`config.mk`:
```
export PLATFORM = ihp-sg13g2
export DESIGN_NAME = lif_array_scheduler
export DESIGN_NICKNAME = d
export VERILOG_FILES = /design/src/rtl/lif_array_scheduler.sv
export SDC_FILE = /design/constraint.sdc
export NUM_CORES = 1
export LEC_CHECK = 0
export BUFFER_PORTS_ARGS = -buffer_cell sg13g2_buf_2
export CORE_AREA = 18 18 267 270
export DETAILED_ROUTE_END_ITERATION = 8
export DIE_AREA = 0 0 285 288
export GPL_TIMING_DRIVEN = 0
export PLACE_DENSITY = 0.59
export SYNTH_ARGS = -nofsm -noshare
export SYNTH_HDL_FRONTEND = slang
export SYNTH_SLANG_ARGS = --single-unit
```
`constraint.sdc`:
```
create_clock -name clk -period 3.2 [get_ports clk]
set_input_delay 0.32 -clock clk [delete_from_list [all_inputs] [get_ports clk]]
set_output_delay 0.32 -clock clk [all_outputs]
set_load 0.01 [all_outputs]
```
`src/rtl/lif_array_scheduler.sv`:
```
// Time-multiplexed leaky integrate-and-fire engine: one shared update datapath
// sweeps NUM_NEURONS register-held neurons per step and queues spike IDs in a FIFO.
module lif_array_scheduler #(
  parameter int NUM_NEURONS = 8,
  parameter int IDX_W       = 3,
  parameter int LEAK_SHIFT  = 1,
  parameter int REFRACT     = 2,
  parameter int FIFO_DEPTH  = 4
) (
  input  logic             clk,
  input  logic             rst,
  input  logic             step,
  input  logic [7:0]       threshold,
  input  logic             cur_we,
  input  logic [IDX_W-1:0] cur_addr,
  input  logic [7:0]       cur_data,
  input  logic [IDX_W-1:0] mon_idx,
  output logic [7:0]       mon_state,
  output logic             spk_valid,
  output logic [IDX_W-1:0] spk_id,
  input  logic             spk_ready,
  output logic             busy,
  output logic             done,
  output logic             overrun
);
  localparam int PW = (FIFO_DEPTH > 1) ? $clog2(FIFO_DEPTH) : 1;
  localparam int CW = PW + 1;

  typedef enum logic [1:0] {S_IDLE, S_SWEEP, S_STALL, S_DONE} fsm_e;

  fsm_e             fsm, fsm_nx;
  logic [IDX_W-1:0] idx, idx_nx;
  logic             pending, pending_nx;
  logic             overrun_r, overrun_nx;

  logic [7:0] mem    [NUM_NEURONS];
  logic [7:0] cur_r  [NUM_NEURONS];
  logic [7:0] refr   [NUM_NEURONS];

  logic [IDX_W-1:0] fifo_q [FIFO_DEPTH];
  logic [PW-1:0]    rd_ptr, wr_ptr;
  logic [CW-1:0]    count;

  logic       full, do_upd, in_refr, fire, push, pop;
  logic [7:0] leaked, sum8;
  logic [8:0] sum9;

  // Stall is decided from the registered count only, so a full FIFO never
  // sees a push and ready has no combinational path into the sweep.
  assign full    = (count == CW'(FIFO_DEPTH));
  assign do_upd  = (fsm == S_SWEEP) && !full;
  assign in_refr = (refr[idx] != 8'd0);
  assign leaked  = mem[idx] - (mem[idx] >> LEAK_SHIFT);
  assign sum9    = {1'b0, leaked} + {1'b0, cur_r[idx]};
  assign sum8    = sum9[8] ? 8'hff : sum9[7:0];
  assign fire    = do_upd && !in_refr && (sum8 >= threshold);
  assign push    = fire;
  assign pop     = spk_valid && spk_ready;

  assign spk_valid = (count != '0);
  assign spk_id    = spk_valid ? fifo_q[rd_ptr] : '0;
  assign mon_state = mem[mon_idx];
  assign busy      = (fsm == S_SWEEP) || (fsm == S_STALL);
  assign overrun   = overrun_r;

  always_comb begin
    fsm_nx     = fsm;
    idx_nx     = idx;
    pending_nx = pending;
    overrun_nx = overrun_r;
    done       = 1'b0;
    case (fsm)
      S_IDLE: begin
        if (step) begin
          fsm_nx = S_SWEEP;
          idx_nx = '0;
        end
      end
      S_SWEEP, S_STALL: begin
        if (step) begin
          if (pending) overrun_nx = 1'b1;
          else         pending_nx = 1'b1;
        end
        if (fsm == S_STALL) begin
          if (!full) fsm_nx = S_SWEEP;
        end else if (full) begin
          fsm_nx = S_STALL;
        end else if (idx == IDX_W'(NUM_NEURONS - 1)) begin
          fsm_nx = S_DONE;
        end else begin
          idx_nx = idx + IDX_W'(1);
        end
      end
      S_DONE: begin
        done       = 1'b1;
        pending_nx = 1'b0;
        // A step landing in DONE counts as the pending request for the next sweep.
        if (step && pending) overrun_nx = 1'b1;
        if (step || pending) begin
          fsm_nx = S_SWEEP;
          idx_nx = '0;
        end else begin
          fsm_nx = S_IDLE;
        end
      end
      default: fsm_nx = S_IDLE;
    endcase
  end

  always_ff @(posedge clk) begin
    if (rst) begin
      fsm       <= S_IDLE;
      idx       <= '0;
      pending   <= 1'b0;
      overrun_r <= 1'b0;
    end else begin
      fsm       <= fsm_nx;
      idx       <= idx_nx;
      pending   <= pending_nx;
      overrun_r <= overrun_nx;
    end
  end

  always_ff @(posedge clk) begin
    if (rst) begin
      for (int i = 0; i < NUM_NEURONS; i++) begin
        mem[i]   <= '0;
        cur_r[i] <= '0;
        refr[i]  <= '0;
      end
    end else begin
      if (cur_we) cur_r[cur_addr] <= cur_data;
      if (do_upd) begin
        if (in_refr) begin
          mem[idx]  <= '0;
          refr[idx] <= refr[idx] - 8'd1;
        end else if (fire) begin
          mem[idx]  <= '0;
          refr[idx] <= 8'(REFRACT);
        end else begin
          mem[idx]  <= sum8;
        end
      end
    end
  end

  always_ff @(posedge clk) begin
    if (rst) begin
      rd_ptr <= '0;
      wr_ptr <= '0;
      count  <= '0;
      for (int i = 0; i < FIFO_DEPTH; i++) fifo_q[i] <= '0;
    end else begin
      if (push) begin
        fifo_q[wr_ptr] <= idx;
        wr_ptr <= (wr_ptr == PW'(FIFO_DEPTH - 1)) ? '0 : wr_ptr + PW'(1);
      end
      if (pop) rd_ptr <= (rd_ptr == PW'(FIFO_DEPTH - 1)) ? '0 : rd_ptr + PW'(1);
      case ({push, pop})
        2'b10:   count <= count + CW'(1);
        2'b01:   count <= count - CW'(1);
        default: count <= count;
      endcase
    end
  end
endmodule

```
# After elaboration in Yosys (flattened, before gate mapping)
# Memories as Yosys holds them, arrays and structs flattened. A register that Yosys moved wholly into a read port is not among the register bits.
# Cells that the tools add are included.
# word_totals
ff_bits	14
ramBits	204
output_inout_bits	15
mem_count	4
# mem_list
name	words	word_bits	rd	rd_clocked_by_memory_dff	wr	line_no	text
cur_r	8	8	1	1	8	37	logic [7:0] cur_r [NUM_NEURONS];
mem	8	8	2	1	8	36	logic [7:0] mem [NUM_NEURONS];
refr	8	8	1	1	8	38	logic [7:0] refr [NUM_NEURONS];
fifo_q	4	3	1	1	4	40	logic [IDX_W-1:0] fifo_q [FIFO_DEPTH];
# classes
addsub	8
order_cmp	1
eq_ne	19
mux	69
bitwise_logic	3
reduce_logical	23
# ops
cell	n
8-bit two-way mux	7
3-bit two-way mux	16
1-bit two-way mux	31
8-bit OR reduction	3
2-bit two-way mux	10
2-bit != test (second input constant)	8
2-bit equality test (second input constant)	5
8-bit by 8-bit adder with 9-bit output	1
3-bit case mux with 3 select lines	1
8-bit >= comparator	1
8-bit nonzero test	1
8-bit by 1-bit subtractor with 8-bit output (second input constant)	1
8-bit by 7-bit subtractor with 8-bit output	1
3-bit by 1-bit adder with 3-bit output (second input constant)	2
3-bit equality test (second input constant)	2
2-bit case mux with 3 select lines	1
3-bit case mux with 2 select lines	1
1-bit logical AND	5
5-bit AND reduction	1
2-bit by 1-bit adder with 2-bit output (second input constant)	2
2-bit by 1-bit equality test with 1-bit output (second input constant)	2
4-bit != test (second input constant)	1
1-bit case mux with 2 select lines	2
4-bit AND reduction	1
12 further kinds	17

# Logic depth before layout (Yosys ltp)
# Gate-level depths: netlist of run 1.
# depth
ltp_word	14
mapped_depth	20

# Worst setup path after synthesis of run 1
# No wires, ideal clock.
# synth_path
path_type	flip-flop to flip-flop
start	register (tool-made name)
end	memory fifo_q[2][0]
setup_ns	0.122
arrival_ns	2.472
required_ns	3.078
slack_ns	0.606
path_stages_with_launch	18
n_path_buf	7
period_less_slack_ns	2.594
path_cell_list	dfrbpq_1 -> buf_16 -> buf_4 -> buf_8 -> buf_2 -> mux4_1 -> mux2_1 -> nor3_1 -> nor2b_1 -> nand2b_1 -> nor2_1 -> buf_1 -> nand2_1 -> nor2_1 -> buf_4 -> and3_1 -> buf_2 -> mux2_1
# synth_rtl
element	line_no
end: declaration	40

==> results.md, run 1 <==
* Maximum number of pins on one net before global-route repair at 9
* DRT Metal2 WL at about 29,000 um
* Metal4 wire length at around 2200 um
* CP arrival at between 3 and 4 ns
* Crit Path Category: flop to flop
* Clock group share of total power at 0.292
* Avg WL per Cell at 33.4 um
* Synth Register Bits at 223
* Most common cell in the netlist: dfrbpq_1
* Core Box Area at 62,000 sq um
* Worst Path Required at between 3 and 4 ns
* GRT Total Usage at 0.0894
* Drt first pass iters at 5
* Syn avg cell area at 19.0 sq um
* Worst-Skew Late Latency at 0.31 ns
* Metal3 GRT Util at 0.149
* Sequential share of the synthesized area at 0.447
* Hold wc startpoint: cur_data[5]
* Max-fanout violation count at 0
* IO Port Bufs at 25
* Worst reg2reg endpoint: mem[2][1]
* Placed Instance Area at 26,800 sq um
* Cells after Synth at roughly 1,300
* HPWL Detailed at 42,600 um
* CP endpoint kind: flop
* Initial DRC count at 569
* Startpoint type of the worst setup path: flop
* Post-synth top area share at 0.447
* Vias in the first global route at 11,000
* Initial antenna violation count at 1
* I/O pin count at 42
* Most area-consuming cells after synthesis: dfrbpq_1, mux2_1, mux4_1, o21ai_1, nor2b_1
* Row cnt at 66
* Reg2reg path depth at 22
* Top Usage Layer GRT: Metal2
* Tapcell count at 0
* Htree depth at 2
* Routed wire length at 57,300 um
* Final-report setup violation count at 0
* Synth cell count leaders: dfrbpq_1, mux2_1, o21ai_1
* Internal at 0.00593 W
* Antenna cells at 0
* DRT antenna net count at 0
* Headroom to the max-slew limit at 0.637
* HP Class: primary input to flop
* Critical-path maximum fanout at 8
* Fin crit share at 0.972
* Seq pwr share at 0.518
* F_max at between 0.3 and 0.4 GHz
* Hold path cells at 3
* Leak Pwr at between 2000 and 2500 nW
* Main synth FF type: dfrbpq_1
* Worst slew pin tran at around 0.9 ns
* WL Metal3 at about 26,000 um
* Combinational power share at 0.190
* Hold EP: cur_r[2][5]
* Distinct cells, synth at 39
* Starting density of the core at 0.394
* CTS root buf: buf_8
* GRT Metal4 Usage at 0.00299
* Total power at 0.00754 W
* Vert. Die Dim at 288 um
* Global route total overflow at 0
* Metal2 Use GR at 0.211
* R2R setup slack at 0.09 ns
* Vias at ~11,000
* GP Congestion at 0.475
* Die X at between 200 and 300 um
* Largest area contributor in the netlist: dfrbpq_1
* Syn Std Cell Area at around 24,000 sq um
* Worst vdd ir at 5.99 mV
* Switching Fraction at 0.213
* Final Max Tran Viols at 0
* CTS Sinks at 223
* Full die area at 82,100 sq um
* Synth warnings at 1
* Clock Skew at 0.00878 ns
* Maximum capacitance violations at 0
* Status: complete, no violations
* Clk buf depth at 3
* Sw power at 0.00160 W
* Vias per cell at roughly 6.4
* Fin crit period at just over 3 ns
* Layout area overhead at 21.3%
* Clock Pin Slew Worst Setup and Hold Paths at 0.03 ns
* Nets@finish at 1,744
* First-pass GRT wire length at around 84,000 um
* Design Area, Final at 29,700 sq um
* Pwr Density at 254 nW/um^2
* Fin util at 0.478
* Fraction of layout instances using a drive strength above 1 at 0.112
* RSZ-0062 raised after global routing: yes
* Num CTS Buffers at 33
* Residual DRC at 0
* CTS tree: done
* Hold Fails Final Rpt at 0
==> flip-flops by register name, indices dropped and copies added (netlist names), named ones only <==
name,cells
cur_r,64
fsm,2
refr,64
idx,3
overrun,1
wr_ptr,2
mem,64
fifo_q,12
count,3
rd_ptr,2
pending,1
==> cell type report <==
class                      instances  area, sq um
buffer                           119         1440
clock buffer                      33         1390
clock inverter                     1         5.44
fill                            3532        32400
inverter                          23          149
multi-input combinational        913        12200
sequential                       223        10900
tie                              223         1620
timing repair buffer             181         1900
==> worst max-delay path: stages, from the launching register on <==
cell	delay, ns
dfrbpq_2	0.20
buf_16	0.08
buf_16	0.08
mux4_1	0.23
mux2_2	0.17
buf_8	0.09
and2_2	0.10
buf_1	0.09
a21oi_1	0.17
nor3_2	0.12
a22oi_1	0.12
nand3_1	0.16
mux2_1	0.17
nand4_1	0.17
o21ai_1	0.13
buf_2	0.12
buf_2	0.09
nand2b_1	0.09
buf_8	0.10
buf_1	0.12
a21o_1	0.17
buf_4	0.12
o21ai_1	0.09
==> kinds of logic (layout without fill, tap and decap cells) <==
| kind of cell | Yosys count | count (layout) | share of synthesized area |
|---|---|---|---|
| buffers and inverters | 148 | 357 | 0.0579 |
| multiplexers | 216 | 216 | 0.215 |
| other | 1 | 223 | 0.000297 |
| AO/OA/AOI/OAI | 200 | 200 | 0.0781 |
| flip-flops | 223 | 223 | 0.447 |
| AND/OR/NAND/NOR | 465 | 465 | 0.183 |
| XOR/XNOR | 32 | 32 | 0.0190 |
==> per-layer routing <==
metal,part of all wire,vias up
Metal5,0.00037,-
Metal4,0.039,2
Metal3,0.46,285
Metal2,0.51,5184
Metal1,-,5466
==> repair_timing <==
action / in CTS / in global routing
setup buffers: 34 / 51
endpoints found under the setup margin: 145 / 144
resized for setup: 69 / 63
pin swaps: 15 / 26
hold buffers: 0 / 0
==> worst max-delay path by stage <==
| stage | slack (ns) | start | end |
|---|---|---|---|
| after global routing | -0.17 | flop | refr[4][5] |
| after detailed placement | -1.81 | flop | fifo_q[3][1] |
| after floorplan | 0.61 | flop | fifo_q[2][0] |
| after global placement | -0.15 | flop | fifo_q[3][1] |
| after CTS | 0.002 | flop | refr[4][3] |
| final | 0.09 | flop | mem[2][1] |
==> through the flow <==
| step | worst slack (ns) | instances | setup TNS (ns) | hold WS (ns) |
|---|---|---|---|---|
| floorplan | 0.606 | 1507 | 0 | 0.277 |
| global placement | -0.148 | 1532 | -3.74 | 0.275 |
| detailed placement | -1.81 | 1605 | -227.38 | 0.283 |
| CTS | 0.00245 | 1672 | 0 | 0.261 |
| global route | -0.174 | 1716 | -6.34 | 0.271 |
| finish | 0.0911 | 1716 | 0 | 0.277 |
==> cells in the final DEF, fill, tap and decap left out, types with 3 or more instances in the layout <==
master	Yosys	layout
and2_1	12	11
o21ai_1	134	134
nor3_2	2	6
tiehi	1	223
mux2_1	149	141
buf_8	9	28
a221oi_1	7	7
nor4_2	5	7
mux2_2	0	8
nand3b_1	74	74
mux4_1	67	67
xnor2_1	16	16
dfrbpq_1	223	221
xor2_1	16	16
buf_1	80	190
buf_16	1	41
nor2_2	5	6
nor3_1	16	12
nand2_1	68	66
or3_1	6	6
a21oi_1	40	33
nor2_1	46	45
nand4_1	14	14
buf_4	23	29
nor4_1	11	9
a22oi_1	9	9
nand2b_1	50	49
and4_1	3	3
or2_1	8	8
a21oi_2	2	9
and3_1	4	4
inv_1	20	21
nand2_2	2	4
nor2b_1	114	112
a21o_1	8	7
nand3_1	24	24
buf_2	12	45
==> power groups by stage <==
stage               registers (W)  logic, W  clock network, W
floorplan                 0.00393  0.000701                 0
detailed placement        0.00394  0.000960                 0
global placement          0.00394  0.000917                 0
finish                    0.00391   0.00143           0.00220
CTS                       0.00391   0.00115           0.00221
global route              0.00391   0.00155           0.00231
(Power assumes the default switching activity.)
==> run 2, diff against run 1 <==
--- a/config.mk
+++ b/config.mk
@@ -5,10 +5,11 @@
 export SDC_FILE = /design/constraint.sdc
 export NUM_CORES = 1
 export LEC_CHECK = 0
+export ABC_AREA = 1
 export BUFFER_PORTS_ARGS = -buffer_cell sg13g2_buf_2
-export CORE_AREA = 18 18 267 270
+export CORE_AREA = 18 18 258 261
 export DETAILED_ROUTE_END_ITERATION = 8
-export DIE_AREA = 0 0 285 288
+export DIE_AREA = 0 0 276 279
 export GPL_TIMING_DRIVEN = 0
 export PLACE_DENSITY = 0.59
 export SYNTH_ARGS = -nofsm -noshare
==> run 2 against run 1 <==
  * Worst setup slack got worse by 0.41 ns
  * Utilization grew 1.2 points
  * Wire length is 8.0% lower
  * Critical endpoint is now mem[5][7]
  * The run now ends with negative setup slack unresolved
  * Highest routed layer is now Metal4
  * Largest cell class is now sequential cells
  * Largest power group unchanged
  * Register-to-register slack lost 0.41 ns
==> results.md, run 2 <==
* GP Congestion at 0.448
* Sw power at 0.00177 W
* CTS tree: done
* Largest area contributor in the netlist: dfrbpq_1
* Layout Cells excl Fill at between 1,500 and 2,000
* DRT antenna net count at 0
* Fin crit share at 1.10
* Most frequent cells in the layout: o21ai_1, tiehi, dfrbpq_1
* Distinct cells, synth at 34
* Leak Pwr at 2010 nW
* CTS Sinks at 223
* CTS root buf: buf_8
* Worst path slowest cell: dfrbpq_2
* GRT Total Usage at 0.0886
* Hold Fails Final Rpt at 0
* Htree depth at 2
* Internal at around 0.006 W
* Full die area at 77,000 sq um
* Vias per cell at ~5.6
* Commonest non-fill, non-tap cell in the layout: o21ai_1
* Drt first pass iters at 4
* Failing checks: negative setup slack
* Sequential share of the synthesized area at 0.481
* Antenna cells at 0
* Status: complete, but fails checks
* IO Port Bufs at 37
* Core Box Area at 57,900 sq um
* Routed wire length at 52,700 um
* I/O pin count at 42
* Smallest setup slack after layout at -0.317 ns
* Tapcell count at 0
* CP endpoint kind: flop
* F_max at 0.284 GHz
* Cells after Synth at 1,534
* R2R setup slack at -0.32 ns
* RSZ-0062 raised after global routing: yes
* Syn avg cell area at 14.8 sq um
* Worst-Skew Late Latency at about 0.31 ns
* Most area-consuming cells after synthesis: dfrbpq_1, o21ai_1, nand2_1, a21oi_1, nand2_2
* Main synth FF type: dfrbpq_1
* Die X at about 280 um
* Maximum capacitance violations at 0
* Combinational power share at 0.204
* Synth warnings at 1
* Startpoint type of the worst setup path: flop
* Initial antenna violation count at 0
* Most common cell in the netlist: o21ai_1
* Avg WL per Cell at roughly 27 um
* Post-synth top area share at 0.481
* Critical Path Max Stage Delay at 0.20 ns
* Most common cell on crit path: nand2_2
* Nets@finish at about 2,000
* Vias in the first global route at about 11,000
* Clock group share of total power at 0.284
* Row cnt at between 60 and 70
* Clock Skew at 0.00707 ns
* Max-fanout violation count at 0
* HPWL Detailed at 38,500 um
* Headroom to the max-slew limit at 0.776
* HP Class: primary input to flop
* Worst slack at placement at -2.29 ns
* Initial DRC count at 516
* Num CTS Buffers at 33
* Pwr Density at 272 nW/um^2
* Vias at around 11,000
* Clk buf depth at 3
* First-pass GRT wire length at 79,200 um
* Worst slew pin tran at approximately 0.56 ns
* Largest regs: cur_r: 64 flops, mem: 64 flops, refr: 64 flops
* Worst Path Required at about 3.4 ns
* Starting density of the core at 0.392
* Global route total overflow at 0
* Layout area overhead at 25.0%
* Sum Neg Setup Slack at -37.79 ns
* Critical-path maximum fanout at 8
* Placed Cells incl. Taps at 1,851
* Crit Path Category: flop to flop
* Switching Fraction at 0.229
* Maximum number of pins on one net before global-route repair at 9
* Vert. Die Dim at about 280 um
* Final-report setup violation count at 145
* Synth cell count leaders: o21ai_1, nand2_1, dfrbpq_1
* Fin crit period at 3.52 ns
* Worst vdd ir at 7.73 mV
* Residual DRC at 0
* Clock Pin Slew Worst Setup and Hold Paths at 0.03 ns
* Seq pwr share at 0.513
* Fraction of layout instances using a drive strength above 1 at 0.192
* Final Max Tran Viols at 0
* CP arrival at 3.66 ns
* Hold buffers post-CTS at 0
* Syn Std Cell Area at 22,700 sq um
* Synth Register Bits at 223
[run 2: per-stage QoR]
step	hold WS, ns	utilization	instance area, sq um	total power [W]
after global routing	0.194	0.490	28400	0.00800
after detailed placement	0.279	0.433	25100	0.00520
final	0.223	0.490	28400	0.00774
after CTS	0.202	0.485	28100	0.00766
after floorplan	0.266	-	24300	0.00485
after global placement	0.276	0.426	24700	0.00515
[run 2: worst paths after layout]
path / endpoint / start / depth (start not counted)
setup / recovery: mem[5][7] / flop / 41
setup reg to reg: mem[5][7] / flop / 41
hold / removal: overrun / step / 3
hold reg to reg: cur_r[4][1] / cur_r[4][1] / 2
[run 2: cell type report]
cell class / instances / area [sq um]
tie: 223 / 1620
multi-input combinational: 1069 / 9990
clock inverter: 1 / 5.44
inverter: 170 / 1030
fill: 3415 / 29500
sequential: 223 / 10900
clock buffer: 33 / 1390
buffer: 69 / 1140
timing repair buffer: 199 / 2330
[run 2: logic make-up (layout without fill, tap and decap cells)]
group | Yosys count | in the layout | share of synthesized area
XOR/XNOR | 21 | 21 | 0.0134
AO/OA/AOI/OAI | 469 | 469 | 0.192
other | 1 | 223 | 0.000319
flip-flops | 223 | 223 | 0.481
AND/OR/NAND/NOR | 571 | 571 | 0.215
buffers and inverters | 241 | 472 | 0.0923
multiplexers | 8 | 8 | 0.00639
[run 2: per-layer routing]
metal   vias up  wire, um  part of all wire  GRT usage
Metal5        -         0                 0          0
Metal4        0      1790             0.034    0.00406
Metal3      250     23400              0.44      0.143
Metal2     4997     27500              0.52      0.216
Metal1     5892         -                 -          -
[run 2: timing repair]
action | 4_1_cts | 5_1_grt
resized for setup | 126 | 65
setup buffers | 108 | 13
endpoints found under the setup margin | 145 | 145
endpoints found under the hold margin | 0 | 0
pin swaps | 41 | 37
gates cloned | 0 | 0
[run 2: critical path: cells and delay by family (launching register included)]
kind                   cells  cell delay [ns]
XOR/XNOR                   2             0.27
buffers and inverters     15             1.24
AND/OR/NAND/NOR           19             1.23
flip-flops                 1             0.20
AO/OA/AOI/OAI              5             0.39
[run 2: power groups by stage]
| stage | Sequential, W | Clock (W) | Combinational [W] |
|---|---|---|---|
| 2_1_floorplan | 0.00399 | 0 | 0.000862 |
| 3_3_place_gp | 0.00400 | 0 | 0.00115 |
| 3_5_place_dp | 0.00400 | 0 | 0.00120 |
| 4_1_cts | 0.00397 | 0.00222 | 0.00148 |
| 5_1_grt | 0.00398 | 0.00231 | 0.00171 |
| 6_report | 0.00397 | 0.00220 | 0.00158 |
